<file path="config.mk">
export PLATFORM = asap7
export DESIGN_NAME = leb128_stream_unpack
export DESIGN_NICKNAME = d
export VERILOG_FILES = /design/src/rtl/leb128_pkg.sv /design/src/rtl/leb128_last_chunk_chk.sv /design/src/rtl/leb128_stream_unpack.sv
export SDC_FILE = /design/constraint.sdc
export NUM_CORES = 1
export LEC_CHECK = 0
export ABC_AREA = 1
export BUFFER_PORTS_ARGS = -buffer_cell BUFx2_ASAP7_75t_R
export CAP_MARGIN = 15
export CORE_MARGIN = 1.5
export CORE_UTILIZATION = 55
export CORNER = TC
export DETAILED_ROUTE_END_ITERATION = 10
export PLACE_DENSITY = 0.88
export SLEW_MARGIN = 10
export SYNTH_ARGS = -nofsm -noshare
export SYNTH_HDL_FRONTEND = slang
export SYNTH_SLANG_ARGS = --single-unit
</file>
<file path="constraint.sdc">
# times in ps, capacitances in fF
create_clock -name clk -period 270 [get_ports clk]
set_input_delay 40.5 -clock clk [delete_from_list [all_inputs] [get_ports clk]]
set_output_delay 40.5 -clock clk [all_outputs]
set_load 5 [all_outputs]
</file>
<file path="src/rtl/leb128_pkg.sv">
// Shared definitions for the LEB128 stream decoder and its helpers.
//   leb128_maxb(w) : bytes needed to carry a w-bit value (ceil(w/7))
//   leb128_lw(w)   : width of the byte-length field, clog2(maxb)+1
//   leb128_state_e : ACC collects chunks, DRAIN discards excess continuation bytes
package leb128_pkg;

    localparam int unsigned CONT_BIT = 7;
    localparam int unsigned CHUNK_W  = 7;

    typedef enum logic [0:0] {
        ACC,
        DRAIN
    } leb128_state_e;

    function automatic int unsigned leb128_maxb(input int unsigned w);
        return (w + CHUNK_W - 1) / CHUNK_W;
    endfunction

    function automatic int unsigned leb128_lw(input int unsigned w);
        return $clog2(leb128_maxb(w)) + 1;
    endfunction

endpackage

</file>
<file path="src/rtl/leb128_last_chunk_chk.sv">
// Unused-bit check on the final (MAXB-1) chunk of a W-bit LEB128 value.
//   chunk_i : 7-bit payload of the last permitted byte
//   ovf_o   : 1 when the chunk carries bits that do not fit in W
// Unsigned: bits above the U used bits must be zero. Signed: those bits plus the
// top used bit must all match (valid sign extension). U = 7 leaves nothing to check.
module leb128_last_chunk_chk
    import leb128_pkg::*;
#(
    parameter int unsigned W      = 32,
    parameter bit          SIGNED = 1'b0
) (
    input  logic [6:0] chunk_i,
    output logic       ovf_o
);

    localparam int unsigned MAXB = leb128_maxb(W);
    localparam int          U    = int'(W - CHUNK_W * (MAXB - 1));

    always_comb begin
        ovf_o = 1'b0;
        for (int b = 0; b < int'(CHUNK_W); b++) begin
            if (!SIGNED && b >= U) begin
                ovf_o = ovf_o | chunk_i[b];
            end
            if (SIGNED && b >= U - 1) begin
                ovf_o = ovf_o | (chunk_i[b] ^ chunk_i[6]);
            end
        end
    end

endmodule

</file>
<file path="src/rtl/leb128_stream_unpack.sv">
// Streaming LEB128 / SLEB128 decoder, one encoded byte per cycle.
//   clk, rst_n      : clock, async active-low reset
//   in_data_i       : encoded byte (bit 7 continuation, bits 6:0 chunk)
//   in_valid_i/in_ready_o   : input handshake; in_ready_o = !out_valid_o | out_ready_i
//   out_data_o      : decoded W-bit value
//   out_len_o       : bytes consumed minus one, saturating
//   out_err_o       : overflow or overlong encoding seen
//   out_valid_o/out_ready_i : registered result handshake
module leb128_stream_unpack
    import leb128_pkg::*;
#(
    parameter int unsigned W      = 32,
    parameter bit          SIGNED = 1'b0
) (
    input  logic                     clk,
    input  logic                     rst_n,
    input  logic [7:0]               in_data_i,
    input  logic                     in_valid_i,
    output logic                     in_ready_o,
    output logic [W-1:0]             out_data_o,
    output logic [leb128_lw(W)-1:0]  out_len_o,
    output logic                     out_err_o,
    output logic                     out_valid_o,
    input  logic                     out_ready_i
);

    localparam int unsigned MAXB     = leb128_maxb(W);
    localparam int unsigned LW       = leb128_lw(W);
    localparam logic [LW-1:0] CNT_MAX  = '1;
    localparam logic [LW-1:0] LAST_IDX = LW'(MAXB - 1);

    leb128_state_e  state_q, state_d;
    logic [W-1:0]   acc_q, acc_d;
    logic [LW-1:0]  cnt_q, cnt_d;
    logic           err_q, err_d;
    logic [W-1:0]   out_data_q, out_data_d;
    logic [LW-1:0]  out_len_q, out_len_d;
    logic           out_err_q, out_err_d;
    logic           out_valid_q, out_valid_d;

    logic           accept;
    logic           is_cont;
    logic [6:0]     chunk;
    logic           at_last;
    logic           last_ovf;
    logic [31:0]    shamt;
    logic [31:0]    fill_shamt;
    logic [W-1:0]   acc_upd;
    logic           err_upd;
    logic [W-1:0]   fill;
    logic [LW-1:0]  cnt_inc;

    assign in_ready_o = !out_valid_q || out_ready_i;
    assign accept     = in_valid_i && in_ready_o;
    assign is_cont    = in_data_i[CONT_BIT];
    assign chunk      = in_data_i[CHUNK_W-1:0];
    assign at_last    = (state_q == ACC) && (cnt_q == LAST_IDX);
    assign shamt      = CHUNK_W * 32'(cnt_q);
    assign fill_shamt = CHUNK_W * (32'(cnt_q) + 32'd1);

    leb128_last_chunk_chk #(
        .W      (W),
        .SIGNED (SIGNED)
    ) u_last_chk (
        .chunk_i (chunk),
        .ovf_o   (last_ovf)
    );

    // State register
    always_ff @(posedge clk or negedge rst_n) begin
        if (!rst_n) begin
            state_q <= ACC;
        end else begin
            state_q <= state_d;
        end
    end

    // Next-state logic
    always_comb begin
        state_d = state_q;
        if (accept) begin
            case (state_q)
                ACC:     if (is_cont && at_last) state_d = DRAIN;
                DRAIN:   if (!is_cont) state_d = ACC;
                default: state_d = ACC;
            endcase
        end
    end

    // Datapath / output next-state logic
    always_comb begin
        acc_upd = acc_q;
        err_upd = err_q;
        if (state_q == ACC) begin
            // acc above chunk n is still zero, so OR places the chunk; the shift truncates at W-1
            acc_upd = acc_q | (W'(chunk) << shamt);
            if (at_last) begin
                err_upd = err_q | last_ovf | is_cont;
            end
        end

        // Sign fill above the terminating chunk; shift >= W yields zero for a full-width value
        fill = '0;
        if (SIGNED && (state_q == ACC) && chunk[6]) begin
            fill = {W{1'b1}} << fill_shamt;
        end

        cnt_inc = (cnt_q == CNT_MAX) ? cnt_q : cnt_q + 1'b1;

        acc_d       = acc_q;
        cnt_d       = cnt_q;
        err_d       = err_q;
        out_data_d  = out_data_q;
        out_len_d   = out_len_q;
        out_err_d   = out_err_q;
        out_valid_d = out_valid_q && !out_ready_i;

        if (accept) begin
            if (is_cont) begin
                acc_d = acc_upd;
                cnt_d = cnt_inc;
                err_d = err_upd;
            end else begin
                out_valid_d = 1'b1;
                out_data_d  = acc_upd | fill;
                out_len_d   = cnt_q;
                out_err_d   = err_upd;
                acc_d       = '0;
                cnt_d       = '0;
                err_d       = 1'b0;
            end
        end
    end

    always_ff @(posedge clk or negedge rst_n) begin
        if (!rst_n) begin
            acc_q       <= '0;
            cnt_q       <= '0;
            err_q       <= 1'b0;
            out_data_q  <= '0;
            out_len_q   <= '0;
            out_err_q   <= 1'b0;
            out_valid_q <= 1'b0;
        end else begin
            acc_q       <= acc_d;
            cnt_q       <= cnt_d;
            err_q       <= err_d;
            out_data_q  <= out_data_d;
            out_len_q   <= out_len_d;
            out_err_q   <= out_err_d;
            out_valid_q <= out_valid_d;
        end
    end

    assign out_data_o  = out_data_q;
    assign out_len_o   = out_len_q;
    assign out_err_o   = out_err_q;
    assign out_valid_o = out_valid_q;

endmodule

</file>
[After elaboration in Yosys (flattened, before gate mapping)]
Index checks and enable logic that the tools add are counted.
Word-level totals
  output and inout port bits: 39
  bits of input ports: 12
  register bits: 76
  logic and storage cells: 42
Operators by class
  reductions and logical operators: 9
  multipliers: 1
  shift operators: 1
  $add $sub $neg: 1
  bitwise logic cells: 7
  equal/unequal tests: 3
  muxes and demuxes: 12
Operators by type and width (count)
  2-to-1 mux 32 bit: 2
  OR 32 bit: 1
  left shift 7 x 7 -> 32 bit: 1
  2-to-1 mux 4 bit: 2
  multiplier 3 x 4 -> 7 bit, first input constant: 1
  2-to-1 mux 1 bit: 7
  adder 4 x 1 -> 4 bit, second input constant: 1
  == test 4 x 3 -> 1 bit, second input constant: 1
  == test 4 bit, second input constant: 1
  logical AND 1 bit: 4
  OR 1 bit: 4
  AND reduction 2 bit: 2
  logical NOT 1 bit: 2
  inequality test 2 bit, second input constant: 1
  NOT 1 bit: 2
  case mux 1 bit (2 select lines): 1
  logical OR 1 bit: 1

[Longest topological paths before layout]
Gate-level depths: netlist (run 1).
  word-level depth: 7
  mapped depth: 6
  depth with buffers taken out: 5

[Cells and area by module]
A second synthesis (run 1) with hierarchy kept.
Unflattened totals
  cells, all modules: 389
  area, all modules: 55.579 um^2
By module, submodules not included
  leb128_stream_unpack: sequential area each 28.810 um^2, cells an instance 386, instances 1, area an instance 55.244 um^2
  leb128_last_chunk_chk: sequential area each 0.000 um^2, cells an instance 3, instances 1, area an instance 0.335 um^2

[Worst setup path after synthesis (run 1)]
No wires, ideal clock.
  path type: register to register
  from: reg out_valid_q, in the netlist out_valid_o
  to: reg out_data_q[11], in the netlist out_data_o[11]
  setup time: 24.8 ps
  required time: 245.2 ps
  slack: 16.9 ps
  cell stages (with the launch flop): 6
  period minus slack after synthesis: 253.1 ps
  buffers on the path: 2
  arrival: 228.3 ps
  path through: DFFASRHQNx1 OAI21x1 NOR2x2 BUFx2 BUFx3 AOI21x1
On the way
  cells in the longest elaborated chain, start to end: 4
Ends and longest elaborated chain
  start: declaration: RTL line leb128_stream_unpack.sv:39  | logic out_valid_q, out_valid_d;
  start signal: assignment: RTL line leb128_stream_unpack.sv:151  | out_valid_q <= out_valid_d;
  logical NOT 1 bit: RTL line leb128_stream_unpack.sv:53  | assign in_ready_o = !out_valid_q || out_ready_i;
  logical OR 1 bit: RTL line leb128_stream_unpack.sv:53
  logical AND 1 bit: RTL line leb128_stream_unpack.sv:54  | assign accept = in_valid_i && in_ready_o;
  AND reduction 2 bit (no line)
  end signal: assignment: RTL line leb128_stream_unpack.sv:148  | out_data_q <= out_data_d;
  end: declaration: RTL line leb128_stream_unpack.sv:36  | logic [W-1:0] out_data_q, out_data_d;
No other way between the ends.
A chain may end at the register's enable or synchronous reset.

[Final worst setup path (run 1)]
  from: reg out_valid_q, in the netlist out_valid_o
  to: reg acc_q[2]
On the way
  cells in the longest elaborated chain, start to end: 3
Ends and longest elaborated chain
  logical NOT 1 bit: RTL line leb128_stream_unpack.sv:53
  logical OR 1 bit: RTL line leb128_stream_unpack.sv:53
  logical AND 1 bit: RTL line leb128_stream_unpack.sv:54
  end signal: assignment: RTL line leb128_stream_unpack.sv:137  | acc_q <= '0;
  end signal: assignment: RTL line leb128_stream_unpack.sv:145  | acc_q <= acc_d;
  end: declaration: RTL line leb128_stream_unpack.sv:33  | logic [W-1:0] acc_q, acc_d;
No other way between the ends.

==> results of run 1 <==
## path summary, 6_finish.rpt
kind | endpoint | slack [ps] | depth (start not counted)
worst min register to register | state_q$_DFFE_PN0P_ | 66 | 1
worst max register to register | acc_q[2]$_DFFE_PN0P_ | 8 | 5
worst min-delay path | out_data_o[1]$_DFFE_PN0P_ | 3 | 3
min in group clk | out_data_o[21]$_DFFE_PN0P_ | 5 | 3
worst max-delay path | acc_q[2]$_DFFE_PN0P_ | 8 | 5
max in group asynchronous | acc_q[26]$_DFFE_PN0P_ | 208 | 3
## per-stage QoR
step | std cells | hold WS [ps] | utilization, %
2_1_floorplan | 461 | 19.3 | -
3_3_place_gp | 572 | 66.9 | 65.8
3_5_place_dp | 572 | 67.5 | 65.8
4_1_cts | 588 | 0.672 | 67.5
5_1_grt | 592 | 0.624 | 67.8
6_report | 592 | 3.36 | 67.8
## area by class of cell
| cell class | count | area share, % |
|---|---|---|
| clock buffer | 14 | 2.31 |
| inverter | 77 | 5.14 |
| multi-input combinational | 213 | 32.3 |
| sequential | 76 | 44.0 |
| tap | 72 | 3.20 |
| tie | 76 | 5.07 |
| timing repair buffer | 64 | 8.01 |
## cell families (layout without fill, tap and decap cells)
logic type      count (synthesis)  in the layout  share of synthesized area, %
other cells                     1             76                        0.0799
flops                          76             76                          52.6
compound gates                111            111                          21.7
buf+inv                        96            155                          8.70
xor+xnor                        1              1                         0.293
simple gates                  101            101                          16.6
## routing by layer
| metal | wire length, um | vias to the layer above |
|---|---|---|
| M3 | 502 | 253 |
| M1 | - | 1364 |
| M5 | 20 | 0 |
| M4 | 133 | 26 |
| M7 | 0 | - |
| M6 | 0 | 0 |
| M2 | 342 | 1983 |
## cells in the final DEF (no fill, tap or decap), types with 2 or more instances in the layout
| cell | n |
|---|---|
| INVx1 | 77 |
| NOR2x1 | 77 |
| DFFASRHQNx1 | 76 |
| TIEHIx1 | 76 |
| AOI21x1 | 69 |
| BUFx2 | 66 |
| AO21x1 | 37 |
| NAND2x1 | 11 |
| AND2x2 | 8 |
| BUFx3 | 5 |
| OAI21x1 | 3 |
| BUFx10 | 3 |
| NOR3x1 | 2 |
| BUFx6f | 2 |
## report_power, final
group          switching [W]  total, W  internal, W
Sequential         0.0000220  0.000333     0.000311
Combinational       0.000233  0.000346     0.000112
Clock               0.000108  0.000204    0.0000956
Total               0.000364  0.000883     0.000519
## registers in the layout, indices dropped and copies added, names as in the netlist
name,cells
acc_q,32
out_data_o,32
cnt_q,4
out_len_o,4
err_q,1
out_err_o,1
out_valid_o,1
state_q,1
## cells in the mapped netlist
master | number | area (um2)
AOI21x1 | 69 | 8.05
NOR2x1 | 77 | 6.74
AO21x1 | 37 | 3.24
XOR2x2 | 1 | 0.160
OAI21x1 | 3 | 0.350
NOR3x1 | 2 | 0.321
NOR2x2 | 1 | 0.146
INVx1 | 77 | 3.37
OA21x2 | 1 | 0.102
BUFx3 | 1 | 0.0875
NAND3x1 | 1 | 0.160
AND3x1 | 1 | 0.0875
BUFx2 | 18 | 1.31
AND2x2 | 8 | 0.700
TIEHIx1 | 1 | 0.0437
NAND2x1 | 11 | 0.962
DFFASRHQNx1 | 76 | 28.8
OAI22x1 | 1 | 0.146
## worst min-delay path: stages
cell and delay (ps):
BUFx2 13, BUFx2 17, BUFx6f 38
## timing repair
action | 4_1_cts | 5_1_grt
hold buffers | 2 | 4
hold endpoints to repair | 7 | 5
setup buffers | 0 | 0
resized for setup | 0 | 0
==> impl_metrics.csv, run 1 <==
group,metric,value,unit
drt,drc,0,
worst_setup_path,worst-path-buf-inv,1,
clocking,cts_buffers,9,
sta,fmax,3.82,GHz
sta,maxSlewViolCount,0,
global_route,grt_overflow,0,
synth,yosysSeqAreaShare,52.6,%
worst_setup_path,cp-startpoint,"out_valid_o$_DFF_PN0_",
run,maxCapViolations,0,
place,post_dp_cell_area,63.6,um2
global_route,grt_util_all_layers,7.52,%
global_route,grt_max_degree,77,
layout,register_area,28.8,um2
worst_setup_path,crit-reg2reg-launch,"out_valid_o$_DFF_PN0_",
global_route,m3_usage,15.1,%
clocking,cts_max_level,3,
global_route,globalRoute.busiestLayer,"M2",
synth,yosysWarnings,1,
floorplanning,die_y,13.0,um
global_route,grtUsagem2,16.9,%
layout,antenna_cells,0,
drt,routed_wl,999,um
synth,synth_seq_cells,76,
drt,firstDrtPassIters,4,
layout,areaGrowthSynthToFinish,19.6,%
clocking,insertion_delay,64,ps
sta,slew_headroom,50.4,%
worst_setup_path,end_kind,"flop",
run_status,status,"complete, no violations",
layout,final_area,65.5,um2
floorplanning,dieWidth,13.0,um
clocking,numClockSinks,76,
floorplanning,io_pins,51,
synth,netlist_area,54.8,um2
place,pre_cts_ws,23.8,ps
sta,tightest_slew,159,ps
sta,period_share,97.0,%
floorplanning,coreArea,96.6,um2
pwr,power_leakage,38.9,nW
floorplanning,start_util,56.7,%
drt,drt_iter0_drc,116,
sta,hold_viol,0,
layout,drive_gt1_share,17.1,%
worst_setup_path,path_max_fanout,65,
synth,postSynthCellCount,386,
floorplanning,die-area,168,um2
layout,multiInputGateArea,21.2,um2
drt,wl_per_cell,1.69,um
drt,ant_nets,0,
worst_setup_path,startpoint_type,"flop",
worst_setup_path,path_cells,"OAI21x1 > NOR2x2 > BUFx24 > AO21x1 > NOR2x1",
sta,rsz0062_at_grt,"no",
clocking,cts_tree,"built",
sta,setup_viol,0,
floorplanning,num_rows,36,
sta,clock-skew-final,5.48,ps
worst_setup_path,crit_required,316,ps
layout,nets,529,
clocking,root_buffer,"BUFx2",
worst_setup_path,critical_path_class,"flop to flop",
global_route,grt_util_m4,2.98,%
worst_setup_path,cp_top_family,"flip-flops",
place,place_hpwl,711,um
place,numPortBuffers,50,
place,gp_congestion,0.522,
worst_setup_path,crit_arrival,308,ps
pwr,peakVddDrop,4.22,mV
synth,synthDistinctLibCells,18,
worst_setup_path,critPathSlowestCell,"DFFASRHQNx1",
synth,syn-mean-instance-area,0.142,um2
global_route,grt_pass1_vias,3449,
drt,num_vias,3626,
sta,setup_ws,8.05,ps
worst_setup_path,critPathMaxStageDelay,77,ps
clocking,cts_max_path_buffers,2,
pwr,powerDensity,13500,nW/um2
clocking,clk_pin_slew,36,ps
layout,fillers,484,
global_route,grt_pass1_wl,1630,um
sta,period_needed,262,ps
sta,finalSetupTns,0,ps
pwr,totalPowerFinal,0.000883,W
drt,vias_per_cell,6.13,
hold_path,hold_class,"input port to asynchronous set/reset pin",
(Power assumes the default switching activity.)
==> run 2: changes to the inputs <==
- MAX_ROUTING_LAYER: not set -> M5
- clock period: 270 -> 325 ps (I/O delays scaled with it)
==> impl_metrics.csv, run 2 (synthesis results as in run 1) <==
group,metric,value,unit
worst_setup_path,end_kind,"flop",
layout,drive_gt1_share,16.5,%
place,place_hpwl,718,um
clocking,cts_max_path_buffers,2,
sta,fmax,3.75,GHz
clocking,root_buffer,"BUFx2",
layout,final_cell_mix,"INVx1 (77), NOR2x1 (77), DFFASRHQNx1 (76), TIEHIx1 (76), AOI21x1 (69)",
worst_setup_path,critical_path_class,"flop to flop",
place,post_dp_cell_area,63.1,um2
global_route,grt_max_degree,77,
sta,hold_viol,0,
drt,firstDrtPassIters,3,
drt,vias_per_cell,6.05,
clocking,clk_pin_slew,39,ps
floorplanning,die_y,13.0,um
drt,ant_nets,0,
run,maxCapViolations,0,
worst_setup_path,critPathMaxStageDelay,79,ps
sta,rsz0062_at_grt,"no",
worst_setup_path,startpoint_type,"flop",
worst_setup_path,worst-path-buf-inv,1,
drt,routed_wl,991,um
pwr,power_leakage,37.7,nW
worst_setup_path,rrSetupSlack,58,ps
layout,final_area,64.9,um2
sta,slew_headroom,54.1,%
sta,maxSlewViolCount,0,
drt,wl_per_cell,1.69,um
layout,nets,523,
floorplanning,dieWidth,13.0,um
global_route,grt_pass1_wl,1660,um
pwr,powerDensity,11300,nW/um2
worst_setup_path,endpoint,"acc_q[15]$_DFFE_PN0P_",
worst_setup_path,r2r-end,"acc_q[15]$_DFFE_PN0P_",
worst_setup_path,crit-reg2reg-launch,"out_valid_o$_DFF_PN0_",
drt,drt_iter0_drc,84,
sta,setup_viol,0,
layout,areaGrowthSynthToFinish,18.4,%
worst_setup_path,path_max_fanout,47,
worst_setup_path,cp-startpoint,"out_valid_o$_DFF_PN0_",
worst_setup_path,cp_top_family,"flip-flops",
place,numPortBuffers,50,
global_route,grt_overflow,0,
pwr,peakVddDrop,4.02,mV
sta,clock-skew-final,6.69,ps
global_route,globalRoute.busiestLayer,"M2",
layout,fillers,492,
worst_setup_path,critical_path_cell_count,5,
worst_setup_path,crit_arrival,311,ps
clocking,numClockSinks,76,
worst_setup_path,path_cells,"OAI21x1 > NOR2x2 > BUFx6f > AO21x1 > NOR2x1",
global_route,grt_util_m4,1.91,%
hold_path,hold_class,"input port to flop",
floorplanning,coreArea,96.6,um2
global_route,grt_pass1_vias,3402,
sta,period_share,82.1,%
sta,finalSetupTns,0,ps
floorplanning,io_pins,51,
run_status,status,"complete, no violations",
sta,tightest_slew,147,ps
floorplanning,die-area,168,um2
global_route,m3_usage,15.0,%
worst_setup_path,critPathSlowestCell,"DFFASRHQNx1",
worst_setup_path,reg2reg_depth,5,
floorplanning,start_util,56.7,%
clocking,cts_buffers,9,
sta,period_needed,267,ps
layout,antenna_cells,0,
clocking,post_cts_resized,0,
clocking,insertion_delay,64,ps
global_route,grtUsagem2,18.0,%
drt,drc,0,
global_route,grt_util_all_layers,9.82,%
worst_setup_path,crit_required,369,ps
place,gp_congestion,0.563,
clocking,cts_max_level,3,
floorplanning,num_rows,36,
drt,num_vias,3555,
clocking,cts_tree,"built",
## run 2: cell count changes in the layout (fill, tap and decap cells not counted)
cell	before	now
BUFx3	5	3
BUFx6f	2	3
INVx5	0	1
BUFx8	1	0
INVx3	0	2
INVx4	0	1
BUFx24	1	0
BUFx2	66	61
## run 2: area by class of cell
type | count | area (um2) | share of cell area (%)
flip-flops and latches | 76 | 28.8 | 44.4
multi-input cells | 213 | 21.2 | 32.6
repair buffers | 58 | 4.49 | 6.92
inverters | 77 | 3.37 | 5.19
tie cells | 76 | 3.32 | 5.13
well taps | 72 | 2.10 | 3.24
clock buffers | 12 | 1.27 | 1.96
clock inverters | 4 | 0.335 | 0.517
## run 2: worst register-to-register path: stages, from the launching register on
cell and delay [ps]:
DFFASRHQNx1 79, OAI21x1 31, NOR2x2 20, BUFx6f 32, AO21x1 72, NOR2x1 12
## run 2: metal layers
layer  routed length, um  share of wire, %  vias up
M3                   493                50      223
M7                     0                 0        -
M4                   105                11       37
M5                    28               2.8        0
M6                     0                 0        0
M1                     -                 -     1354
M2                   364                37     1941
## run 2: worst min-delay path by stage
| stage | startpoint | to | slack [ps] | cells after the start |
|---|---|---|---|---|
| floorplan | rst_n | acc_q[0]$_DFFE_PN0P_ | 28 | 0 |
| global placement | state_q$_DFFE_PN0P_ | state_q$_DFFE_PN0P_ | 67 | 1 |
| detailed placement | out_data_o[3]$_DFFE_PN0P_ | out_data_o[3]$_DFFE_PN0P_ | 70 | 3 |
| CTS | out_ready_i | out_valid_o$_DFF_PN0_ | 6 | 3 |
| global route | out_ready_i | out_valid_o$_DFF_PN0_ | 4 | 3 |
| finish | out_ready_i | out_valid_o$_DFF_PN0_ | 8 | 3 |
## run 2: what timing repair did
item | CTS | global route
endpoints found under the hold margin | 1 | 1
setup buffers | 0 | 0
hold buffers | 1 | 1
## run 2: power breakdown
group          leakage, nW  internal, W  switching [W]  total [W]
Combinational         23.5    0.0000902       0.000192   0.000283
Clock                 1.92    0.0000722      0.0000994   0.000172
Sequential            12.2     0.000258      0.0000198   0.000278
## run 2: metrics by stage
stage               instances  setup slack, ps  utilization [%]  power (W)  hold slack [ps]
detailed placement        570             67.9             65.3   0.000569             69.9
global placement          570             76.4             65.3   0.000565             66.7
finish                    588             58.2             67.1   0.000733             8.19
floorplan                 461             71.9                -   0.000506             27.6
global route              588             55.9             67.1   0.000760             3.69
CTS                       587             62.6             67.1   0.000736             5.81
